<file path="src/rtl/cordic_access_arbiter_pkg.sv">
// rtl/cordic_access_arbiter_pkg.sv - shared sizes, client codes and FSM state type for the CORDIC arbiter
//
// Purpose: the constants here are shared with the CORDIC input mux, which
// decodes `block` with the same CLIENT_* codes. Keep both in step.

package cordic_access_arbiter_pkg;

    localparam int NUM_CLIENTS = 6;
    localparam int SEL_WIDTH   = 3;

    // Client index == mux `block` code.
    localparam logic [SEL_WIDTH-1:0] CLIENT_GSO   = 3'd0;
    localparam logic [SEL_WIDTH-1:0] CLIENT_NORM  = 3'd1;
    localparam logic [SEL_WIDTH-1:0] CLIENT_UPDT  = 3'd2;
    localparam logic [SEL_WIDTH-1:0] CLIENT_EST   = 3'd3;
    localparam logic [SEL_WIDTH-1:0] CLIENT_CONV  = 3'd4;
    localparam logic [SEL_WIDTH-1:0] CLIENT_THETA = 3'd5;

    typedef enum logic [1:0] {
        ST_IDLE    = 2'd0,
        ST_OWN     = 2'd1,
        ST_HOLDOFF = 2'd2
    } arb_state_t;

endpackage

</file>
<file path="src/rtl/cordic_access_arbiter_if.sv">
// rtl/cordic_access_arbiter_if.sv - request/grant/done bundle between the clients and the CORDIC arbiter
//
// Signals:
//   en              arbitration enable (gates new grants only)
//   req             level request per client
//   release_pulse   one-cycle release pulse per client ("release" is a reserved word)
//   cordic_vec_done vectoring-mode done pulse from the CORDIC
//   cordic_rot_done rotation-mode done pulse from the CORDIC
//   grant           one-hot ownership
//   block           CORDIC mux select
//   mux_en          CORDIC mux enable
//   busy            high while any client owns the CORDIC
//   vec_done_out    vectoring done routed to the owner
//   rot_done_out    rotation done routed to the owner
//   timeout_err     one-cycle pulse on watchdog revoke
//   timeout_client  last revoked owner
// Modports: master = client side / environment, slave = arbiter.

interface cordic_access_arbiter_if;
    import cordic_access_arbiter_pkg::*;

    logic                   en;
    logic [NUM_CLIENTS-1:0] req;
    logic [NUM_CLIENTS-1:0] release_pulse;
    logic                   cordic_vec_done;
    logic                   cordic_rot_done;
    logic [NUM_CLIENTS-1:0] grant;
    logic [SEL_WIDTH-1:0]   block;
    logic                   mux_en;
    logic                   busy;
    logic [NUM_CLIENTS-1:0] vec_done_out;
    logic [NUM_CLIENTS-1:0] rot_done_out;
    logic                   timeout_err;
    logic [SEL_WIDTH-1:0]   timeout_client;

    modport master (
        output en, req, release_pulse, cordic_vec_done, cordic_rot_done,
        input  grant, block, mux_en, busy, vec_done_out, rot_done_out,
               timeout_err, timeout_client
    );

    modport slave (
        input  en, req, release_pulse, cordic_vec_done, cordic_rot_done,
        output grant, block, mux_en, busy, vec_done_out, rot_done_out,
               timeout_err, timeout_client
    );

endinterface

</file>
<file path="src/rtl/cordic_access_arbiter_rr_priority_picker.sv">
// rtl/cordic_access_arbiter_rr_priority_picker.sv - combinational round-robin winner search
//
// Ports:
//   req        in  request vector
//   last_owner in  index of the previous owner; search starts just above it
//   winner     out index of the first requester found, wrapping at NUM_CLIENTS
//   valid      out at least one request present

module rr_priority_picker
    import cordic_access_arbiter_pkg::*;
(
    input  logic [NUM_CLIENTS-1:0] req,
    input  logic [SEL_WIDTH-1:0]   last_owner,
    output logic [SEL_WIDTH-1:0]   winner,
    output logic                   valid
);

    // Scan from the farthest offset down to the nearest so the requester
    // closest above last_owner is the last one written, hence the winner.
    // last_owner itself sits at offset NUM_CLIENTS, i.e. lowest priority.
    always_comb begin
        winner = '0;
        valid  = 1'b0;
        for (int off = NUM_CLIENTS; off >= 1; off--) begin
            int idx;
            idx = (int'(last_owner) + off) % NUM_CLIENTS;
            if (req[idx]) begin
                winner = SEL_WIDTH'(idx);
                valid  = 1'b1;
            end
        end
    end

endmodule

</file>
<file path="src/rtl/cordic_access_arbiter.sv">
// rtl/cordic_access_arbiter.sv - round-robin CORDIC ownership arbiter with done routing and watchdog
//
// Ports:
//   clk   in  system clock
//   nrst  in  asynchronous active-low reset
//   bus   slave side of cordic_access_arbiter_if (requests, releases, CORDIC
//         done pulses in; grant/block/mux_en/busy, routed dones, watchdog out)
// Parameter TIMEOUT_CYCLES: OWN cycles without a done pulse before revoke.

module cordic_access_arbiter
    import cordic_access_arbiter_pkg::*;
#(
    parameter int TIMEOUT_CYCLES = 1024
) (
    input  logic                    clk,
    input  logic                    nrst,
    cordic_access_arbiter_if.slave  bus
);

    localparam int              WD_W    = $clog2(TIMEOUT_CYCLES);
    localparam logic [WD_W-1:0] WD_LAST = WD_W'(TIMEOUT_CYCLES - 1);

    arb_state_t             state_q, state_n;
    logic [NUM_CLIENTS-1:0] grant_q, grant_n;
    logic [SEL_WIDTH-1:0]   block_q, block_n;
    logic                   mux_en_q, mux_en_n;
    logic [SEL_WIDTH-1:0]   last_owner_q, last_owner_n;
    logic [WD_W-1:0]        wd_q, wd_n;
    logic                   terr_q, terr_n;
    logic [SEL_WIDTH-1:0]   tclient_q, tclient_n;

    logic [SEL_WIDTH-1:0]   pick_winner;
    logic                   pick_valid;
    logic                   rel_hit;
    logic                   done_any;

    rr_priority_picker u_picker (
        .req        (bus.req),
        .last_owner (last_owner_q),
        .winner     (pick_winner),
        .valid      (pick_valid)
    );

    // Only the owner's release bit counts; grant is zero outside OWN.
    assign rel_hit  = |(bus.release_pulse & grant_q);
    assign done_any = bus.cordic_vec_done | bus.cordic_rot_done;

    always_ff @(posedge clk or negedge nrst) begin
        if (!nrst) begin
            state_q      <= ST_IDLE;
            grant_q      <= '0;
            block_q      <= CLIENT_GSO;
            mux_en_q     <= 1'b0;
            last_owner_q <= CLIENT_THETA;   // client 0 wins the first round
            wd_q         <= '0;
            terr_q       <= 1'b0;
            tclient_q    <= '0;
        end else begin
            state_q      <= state_n;
            grant_q      <= grant_n;
            block_q      <= block_n;
            mux_en_q     <= mux_en_n;
            last_owner_q <= last_owner_n;
            wd_q         <= wd_n;
            terr_q       <= terr_n;
            tclient_q    <= tclient_n;
        end
    end

    always_comb begin
        state_n      = state_q;
        grant_n      = grant_q;
        block_n      = block_q;
        mux_en_n     = mux_en_q;
        last_owner_n = last_owner_q;
        wd_n         = wd_q;
        terr_n       = 1'b0;
        tclient_n    = tclient_q;

        case (state_q)
            // last_owner already holds the previous owner when HOLDOFF is
            // entered, so IDLE and HOLDOFF arbitrate identically; HOLDOFF
            // just never lingers, which gives exactly one dead cycle.
            ST_IDLE, ST_HOLDOFF: begin
                grant_n  = '0;
                mux_en_n = 1'b0;
                state_n  = ST_IDLE;
                if (bus.en && pick_valid) begin
                    state_n  = ST_OWN;
                    grant_n  = NUM_CLIENTS'(1) << pick_winner;
                    block_n  = pick_winner;
                    mux_en_n = 1'b1;
                    wd_n     = '0;
                end
            end

            ST_OWN: begin
                if (rel_hit) begin
                    state_n      = ST_HOLDOFF;
                    grant_n      = '0;
                    mux_en_n     = 1'b0;
                    last_owner_n = block_q;
                end else if (done_any) begin
                    wd_n = '0;
                end else if (wd_q == WD_LAST) begin
                    state_n      = ST_HOLDOFF;
                    grant_n      = '0;
                    mux_en_n     = 1'b0;
                    last_owner_n = block_q;
                    terr_n       = 1'b1;
                    tclient_n    = block_q;
                end else if (wd_q != '1) begin
                    wd_n = wd_q + 1'b1;
                end
            end

            default: begin
                state_n  = ST_IDLE;
                grant_n  = '0;
                mux_en_n = 1'b0;
            end
        endcase
    end

    assign bus.grant          = grant_q;
    assign bus.block          = block_q;
    assign bus.mux_en         = mux_en_q;
    assign bus.busy           = mux_en_q;
    assign bus.vec_done_out   = grant_q & {NUM_CLIENTS{bus.cordic_vec_done}};
    assign bus.rot_done_out   = grant_q & {NUM_CLIENTS{bus.cordic_rot_done}};
    assign bus.timeout_err    = terr_q;
    assign bus.timeout_client = tclient_q;

endmodule

</file>
<file path="src/flat_wrapper.sv">
// flat-port wrapper written by rule: the top's interface ports become plain ports
module cordic_access_arbiter_flat import cordic_access_arbiter_pkg::*;
#(
    parameter int TIMEOUT_CYCLES = 1024
)
  (clk, nrst, bus_en, bus_req, bus_release_pulse, bus_cordic_vec_done, bus_cordic_rot_done, bus_grant, bus_block, bus_mux_en, bus_busy, bus_vec_done_out, bus_rot_done_out, bus_timeout_err, bus_timeout_client);
  cordic_access_arbiter_if bus_i ();
  input  logic clk;
  input  logic nrst;
  input wire logic [$bits(bus_i.en)-1:0] bus_en;
  input wire logic [$bits(bus_i.req)-1:0] bus_req;
  input wire logic [$bits(bus_i.release_pulse)-1:0] bus_release_pulse;
  input wire logic [$bits(bus_i.cordic_vec_done)-1:0] bus_cordic_vec_done;
  input wire logic [$bits(bus_i.cordic_rot_done)-1:0] bus_cordic_rot_done;
  output wire logic [$bits(bus_i.grant)-1:0] bus_grant;
  output wire logic [$bits(bus_i.block)-1:0] bus_block;
  output wire logic [$bits(bus_i.mux_en)-1:0] bus_mux_en;
  output wire logic [$bits(bus_i.busy)-1:0] bus_busy;
  output wire logic [$bits(bus_i.vec_done_out)-1:0] bus_vec_done_out;
  output wire logic [$bits(bus_i.rot_done_out)-1:0] bus_rot_done_out;
  output wire logic [$bits(bus_i.timeout_err)-1:0] bus_timeout_err;
  output wire logic [$bits(bus_i.timeout_client)-1:0] bus_timeout_client;
  assign bus_i.en = bus_en;
  assign bus_i.req = bus_req;
  assign bus_i.release_pulse = bus_release_pulse;
  assign bus_i.cordic_vec_done = bus_cordic_vec_done;
  assign bus_i.cordic_rot_done = bus_cordic_rot_done;
  assign bus_grant = bus_i.grant;
  assign bus_block = bus_i.block;
  assign bus_mux_en = bus_i.mux_en;
  assign bus_busy = bus_i.busy;
  assign bus_vec_done_out = bus_i.vec_done_out;
  assign bus_rot_done_out = bus_i.rot_done_out;
  assign bus_timeout_err = bus_i.timeout_err;
  assign bus_timeout_client = bus_i.timeout_client;
  cordic_access_arbiter #(.TIMEOUT_CYCLES(TIMEOUT_CYCLES)) u_core (.clk(clk), .nrst(nrst), .bus(bus_i));
endmodule
</file>
<file path="config.mk">
export PLATFORM = asap7
export DESIGN_NAME = cordic_access_arbiter_flat
export DESIGN_NICKNAME = d
export VERILOG_FILES = /design/src/rtl/cordic_access_arbiter_pkg.sv /design/src/rtl/cordic_access_arbiter_if.sv /design/src/rtl/cordic_access_arbiter_rr_priority_picker.sv /design/src/rtl/cordic_access_arbiter.sv /design/src/flat_wrapper.sv
export SDC_FILE = /design/constraint.sdc
export NUM_CORES = 1
export LEC_CHECK = 0
export BUFFER_PORTS_ARGS = -buffer_cell BUFx2_ASAP7_75t_R
export CAP_MARGIN = 20
export CORE_UTILIZATION = 40
export CORNER = TC
export CTS_BUF_LIST = BUFx16f_ASAP7_75t_R
export DETAILED_ROUTE_END_ITERATION = 7
export GPL_TIMING_DRIVEN = 0
export PLACE_DENSITY_LB_ADDON = 0.3
export SYNTH_ARGS = -nofsm -noshare
export SYNTH_HDL_FRONTEND = slang
export SYNTH_SLANG_ARGS = --single-unit
</file>
<file path="constraint.sdc">
# times in ps, capacitances in fF
create_clock -name clk -period 543 [get_ports clk]
set_clock_uncertainty 10 [all_clocks]
set_input_delay 27.15 -clock clk [delete_from_list [all_inputs] [get_ports clk]]
set_output_delay 27.15 -clock clk [all_outputs]
set_load 1 [all_outputs]
</file>
==> impl_metrics.csv, run 1 <==
group,metric,value,unit
sta,setup_ws,90.2,ps
sta,finalCritPeriodShare,0.834,
pwr,finalPower,0.493,mW
placed_design,hpwl,502,um
logic_synthesis,synth_cell_types,36,
cts,path_clk_slew,12,ps
pwr,seqPwrFrac,0.197,
status,status,"complete, but fails checks",
cts,ctsHoldBuffers,0,
grt,grt-ovfl-total,0,
worst_setup_path,cp-end-kind,"flop",
grt,use_m4,0.0172,
cts,ctsResizeCount,0,
pwr,p_clk_frac,0.122,
grt,grt_pass1_vias,2277,
logic_synthesis,syn_avg_cell_area,0.127,um2
route,ant_nets,0,
route,firstDrtPassIters,3,
logic_synthesis,synth_ff_type,"DFFASRHQNx1",
sta,slew_viol_final,0,
status,violations,"hold timing",
route,vias,2494,
pwr,switching_share,0.449,
logic_synthesis,synth_top_area_frac,0.329,
pwr,p_per_area,12500,mW/mm2
cts,cts_sinks,28,
floorplanning,die_h,11.0,um
sta,whs,-2.55,ps
logic_synthesis,synth_area,32.3,um2
grt,groute.usage.overall,0.0646,
logic_synthesis,syn-instance-count,253,
sta,max_freq,2210,MHz
cells_and_area,diodes,0,
sta,period_needed,453,ps
grt,top_usage_layer,"M2",
route,drc_errors,0,
route,drt_iter0_markers,41,
cells_and_area,drive_gt1_frac,0.398,
worst_setup_path,crit_slowest_cell,"DFFASRHQNx1",
cts,clk_latency,38,ps
logic_synthesis,yosysMostFrequentCell,"AND2x2",
sta,tightestPinTransition,132,ps
pwr,ir_drop,0.00311,V
worst_setup_path,worstSetupPathType,"reg2reg",
worst_setup_path,required,553,ps
floorplanning,initial_core_util,0.419,
hold_path,hp-class,"in2async",
worst_setup_path,crit_fanout,10,
cells_and_area,fillers,450,
cts,tritoncts,"done",
cts,numCtsBuffers,3,
sta,rsz0062_at_grt,"false",
cells_and_area,area_growth_syn_to_layout,22.3,%
pwr,p_sw,0.221,mW
placed_design,place_ws,95.7,ps
floorplanning,die_area,121,um2
worst_setup_path,worst_setup_path_start_kind,"flop",
pwr,p_comb_frac,0.681,
sta,relSlewSlack,0.587,
cts,h-tree-depth,1,
floorplanning,std_cell_rows,32,
logic_synthesis,ys_seq_elements,28,
worst_setup_path,arrival,463,ps
sta,setup-violations-final,0,
route,vias_per_cell,6.38,
pwr,p_int,0.272,mW
grt,grt_pass1_wl,1050,um
logic_synthesis,yosys.area.top_type,"DFFASRHQNx1",
logic_synthesis,synth_seq_area_share,0.329,
placed_design,portBuffers,43,
cts,cts_setup_buffers,0,
sta,setup_tns,0,ps
worst_setup_path,cp_slowest_stage_delay,78,ps
logic_synthesis,synth-async-reset-ratio,1.00,
logic_synthesis,yosys-top-cells-area,"DFFASRHQNx1, AND2x2, OA21x2, AO21x1, NAND2x1",
job,maxCapViolations,0,
logic_synthesis,ys_warn_count,1,
floorplanning,core,77.0,um2
placed_design,place_congestion,0.549,
grt,m3_usage,0.121,
cts,root_buffer,"BUFx16f",
floorplanning,fp.dieW,11.0,um
floorplanning,io_pins,44,
grt,grt_start_max_net_pins,29,
pwr,leakagePower,30.4,nW
logic_synthesis,ys_top_cells_by_count,"AND2x2, INVx1, DFFASRHQNx1",
cells_and_area,nets,345,
grt,grtUsagem2,0.160,
route,wl,636,um
cts,ctsLongestPathBuffers,2,
route,wl_per_cell,1.63,um
worst_setup_path,cp_cell_sequence,"OR4x2 -> OR4x2 -> OR4x1 -> OA21x2 -> NAND3x2 -> BUFx12f -> OA21x2 -> BUFx6f -> AO21x1 -> AO32x2",
sta,hold_viol_final,3,
-- worst paths after layout --
path	slack [ps]	to	depth (start not counted)	startpoint
max in group asynchronous	461	u_core.last_owner_q[0]	1	nrst
worst min register to register	47	u_core.bus.grant[5]	1	u_core.bus.grant[5]
worst max-delay path	90	u_core.wd_q[2]	10	u_core.wd_q[0]
min in group clk	27	u_core.bus.block[1]	4	bus_en
worst max register to register	90	u_core.wd_q[2]	10	u_core.wd_q[0]
worst min-delay path	-3	u_core.wd_q[1]	1	nrst
-- layout make-up --
cell class	count	area, um2	area share
flip-flops and latches	28	10.6	0.269
tie cells	28	1.22	0.0310
repair buffers	43	3.13	0.0795
multi-input cells	179	18.9	0.480
well taps	64	1.87	0.0473
clock inverters	1	0.0583	0.00148
inverters	32	1.44	0.0366
clock buffers	3	0.962	0.0244
plain buffers	13	1.21	0.0307
-- state kept, by name (all words and copies together) (netlist names) --
name,flops
u_core.state_q,1
u_core.bus.timeout_client,3
u_core.last_owner_q,3
u_core.bus.timeout_err,1
u_core.bus.grant,6
u_core.bus.busy,1
u_core.wd_q,10
u_core.bus.block,3
-- metal layers --
metal	up-vias	wire, um
M6	0	0
M3	138	289
M7	-	0
M1	1003	-
M4	10	67
M5	0	14
M2	1343	264
-- layout by cell type (no fill, tap or decap), types with 10 or more instances in the layout --
cell          n
AND2x2       32
AO21x1       17
BUFx2        54
DFFASRHQNx1  28
INVx1        31
NAND2x1      16
NOR2x1       10
OA21x2       19
OAI21x1      10
TIEHIx1      28
-- critical path: cells and delay by family (launching register included) --
kind / cells / cell delay [ps]
buffers and inverters: 2 / 45
flip-flops: 1 / 78
AO/OA/AOI/OAI: 4 / 103
AND/OR/NAND/NOR: 4 / 193
-- cell families (layout without fill, tap and decap cells) --
logic type / count (synthesis) / after routing / share of synthesized area
buffers and inverters: 45 / 92 / 0.0823
flip-flops: 28 / 28 / 0.329
AO/OA/AOI/OAI: 84 / 84 / 0.306
other: 1 / 28 / 0.00136
XOR/XNOR: 1 / 1 / 0.00497
AND/OR/NAND/NOR: 94 / 94 / 0.276
-- stage by stage --
stage	instances	utilization	instance area, um2
after global placement	387	0.499	38.4
after floorplan	280	-	33.4
final	391	0.513	39.5
after CTS	391	0.513	39.5
after global routing	391	0.513	39.5
after detailed placement	387	0.499	38.4
-- power by group through the flow --
stage               clock network (mW)  registers (mW)  logic (mW)
detailed placement                   0          0.0978       0.336
CTS                             0.0607          0.0971       0.336
global placement                     0          0.0976       0.333
floorplan                            0          0.0950       0.289
global route                    0.0625          0.0989       0.352
finish                          0.0604          0.0970       0.336
Power figures use the tool's default switching activity.
==> run 2: changes to the inputs <==
--- a/config.mk
+++ b/config.mk
@@ -5,6 +5,7 @@
 export SDC_FILE = /design/constraint.sdc
 export NUM_CORES = 1
 export LEC_CHECK = 0
+export ABC_AREA = 1
 export BUFFER_PORTS_ARGS = -buffer_cell BUFx2_ASAP7_75t_R
 export CAP_MARGIN = 20
 export CORE_UTILIZATION = 40
==> constraint.sdc (replaced) <==
# times in ps, capacitances in fF
create_clock -name clk -period 370 [get_ports clk]
set_clock_uncertainty 10 [all_clocks]
set_input_delay 18.5 -clock clk [delete_from_list [all_inputs] [get_ports clk]]
set_output_delay 18.5 -clock clk [all_outputs]
set_load 1 [all_outputs]
==> impl_metrics.csv, run 2 <==
group,metric,value,unit
logic_synthesis,ys_top_cells_by_count,"NAND2x1, INVx1, OAI21x1",
cts,h-tree-depth,1,
status,violations,"setup timing",
cells_and_area,final_cells,474,
placed_design,placed_cells,435,
cells_and_area,layout_common_cells,"INVx1, BUFx2, NAND2x1",
logic_synthesis,synth_area,36.1,um2
placed_design,hpwl,542,um
cells_and_area,stdcell_area,47.3,um2
logic_synthesis,synth_ff_type,"DFFASRHQNx1",
sta,setup_ws,-4.85,ps
route,vias,2722,
route,drt_iter0_markers,47,
worst_setup_path,required,391,ps
cts,tritoncts,"done",
route,firstDrtPassIters,3,
floorplanning,die_h,11.5,um
pwr,leakagePower,37.5,nW
grt,grt_pass1_wl,1150,um
sta,slew_viol_final,0,
route,drc_errors,0,
cells_and_area,drive_gt1_frac,0.333,
floorplanning,fp.dieW,11.5,um
worst_setup_path,cp_cell_sequence,"BUFx6f -> BUFx6f -> AOI21x1 -> NOR2x1 -> AND2x2 -> INVx1 -> OAI21x1 -> BUFx3 -> AOI21x1 -> NAND2x1 -> OAI21x1 -> NOR2x1 -> NAND2x1 -> OAI21x1",
logic_synthesis,synthAdderAreaFrac,0,
sta,max_freq,2670,MHz
logic_synthesis,yosysMostFrequentCell,"NAND2x1",
floorplanning,std_cell_rows,34,
logic_synthesis,synth_cell_types,30,
pwr,finalPower,0.972,mW
job,maxCapViolations,0,
cells_and_area,nets,424,
logic_synthesis,synth-async-reset-ratio,1.00,
route,wl,723,um
sta,finalCritPeriodShare,1.01,
placed_design,placedInstanceArea,42.5,um2
pwr,p_per_area,20500,mW/mm2
route,ant_nets,0,
cells_and_area,area_growth_syn_to_layout,31.2,%
worst_setup_path,crit_fanout,5,
placed_design,place_ws,-42.9,ps
cells_and_area,regMostFlops,"u_core.wd_q",
cells_and_area,diodes,0,
worst_setup_path,arrival,396,ps
logic_synthesis,syn_avg_cell_area,0.121,um2
worst_setup_path,cp_num_buf_inv,4,
cells_and_area,largest_reg_flops,10,
sta,setup-violations-final,10,
logic_synthesis,ys_seq_elements,28,
cts,root_buffer,"BUFx16f",
logic_synthesis,synth_seq_area_share,0.294,
floorplanning,io_pins,44,
logic_synthesis,yosys.area.top_type,"DFFASRHQNx1",
logic_synthesis,yosys-top-cells-area,"DFFASRHQNx1, NAND2x1, OAI21x1, NOR2x1, AOI21x1",
logic_synthesis,synth_comb_area_leader,"simple AND/OR/NAND/NOR gates",
sta,relSlewSlack,0.610,
pwr,ir_drop,0.00637,V
sta,period_needed,375,ps
worst_setup_path,cp_slowest_stage_delay,59,ps
grt,grt_start_max_net_pins,29,
grt,grt_pass1_vias,2522,
cts,path_clk_slew,13,ps
worst_setup_path,worst_setup_path_start_kind,"flop",
sta,setup_tns,-23.5,ps
floorplanning,die_area,132,um2
floorplanning,initial_core_util,0.416,
logic_synthesis,synth-simple-area-share,0.354,
cts,ctsLongestPathBuffers,2,
logic_synthesis,synth-xor-area-share,0.0222,
sta,rsz0062_at_grt,"true",
logic_synthesis,ys_warn_count,1,
logic_synthesis,synth_top_area_frac,0.294,
sta,tightestPinTransition,125,ps
floorplanning,core,86.8,um2
cts,clk_latency,38,ps
worst_setup_path,cp-end-kind,"flop",
hold_path,hp-class,"in2async",
cells_and_area,utilization,0.546,
placed_design,portBuffers,43,
grt,groute.usage.overall,0.0645,
worst_setup_path,crit_family,"simple AND/OR/NAND/NOR gates",
cts,cts_sinks,28,
worst_setup_path,cp_common_cell,"OAI21x1",
sta,hold_viol_final,0,
cts,numCtsBuffers,3,
placed_design,place_congestion,0.552,
worst_setup_path,crit_slowest_cell,"DFFASRHQNx1",
logic_synthesis,synth_compound_area_frac,0.228,
route,wl_per_cell,1.53,um
worst_setup_path,worstSetupPathType,"reg2reg",
logic_synthesis,syn-instance-count,297,
sta,whs,4.85,ps
route,vias_per_cell,5.74,
grt,grt-ovfl-total,0,
status,status,"complete, but fails checks",
## run 2: cell types whose count changed after synthesis, moves of 8 or more
cell,change
NAND2x1,+35
OAI21x1,+27
NOR2x1,+23
AND2x2,-20
INVx1,+19
OA21x2,-18
AOI21x1,+14
BUFx2,-8
## run 2: power by group
part / internal [mW] / switching [mW]
clock network: 0.0574 / 0.0327
logic: 0.315 / 0.449
registers: 0.0997 / 0.0175
## run 2: area by class of cell
class / instances / area (um2)
tap: 68 / 1.98
tie: 28 / 1.22
sequential: 28 / 10.6
inverter: 55 / 2.61
buffer: 9 / 1.20
clock buffer: 3 / 0.962
multi-input combinational: 204 / 22.3
fill: 477 / 39.4
clock inverter: 1 / 0.0729
timing repair buffer: 78 / 6.36
## run 2: per-layer routing
layer  wire (um)  vias up  GRT usage
M1             -     1115          -
M2           290     1485      0.151
M3           356      107      0.128
M4            64       15     0.0233
M5            11        0     0.0127
M6             0        0          0
M7             0        -          0
## run 2: logic make-up (layout without fill, tap and decap cells)
kind of cell | after synthesis | after routing
and+or+nand+nor | 127 | 127
buffers and inverters | 64 | 146
DFF | 28 | 28
xor gates and xnor gates | 5 | 5
AOI/OAI and AO/OA | 72 | 72
other | 1 | 28
## run 2: worst paths after layout
path	from	to	slack, ps	cells after the start
worst min-delay path	nrst	u_core.bus.timeout_client[0]	5	2
worst min register to register	u_core.bus.block[2]	u_core.bus.block[2]	47	1
worst max-delay path	u_core.last_owner_q[0]	u_core.bus.grant[3]	-5	14
worst max register to register	u_core.last_owner_q[0]	u_core.bus.grant[3]	-5	14
min in group clk	bus_cordic_rot_done	u_core.wd_q[0]	30	4
max in group asynchronous	nrst	u_core.last_owner_q[0]	289	2
## run 2: what timing repair did
item / in CTS / in global routing
setup buffers: 17 / 15
setup endpoints to repair: 18 / 18
hold buffers: 1 / 0
resized for setup: 8 / 12
hold endpoints to repair: 26 / 0
gates cloned: 1 / 1
pin swaps: 12 / 29
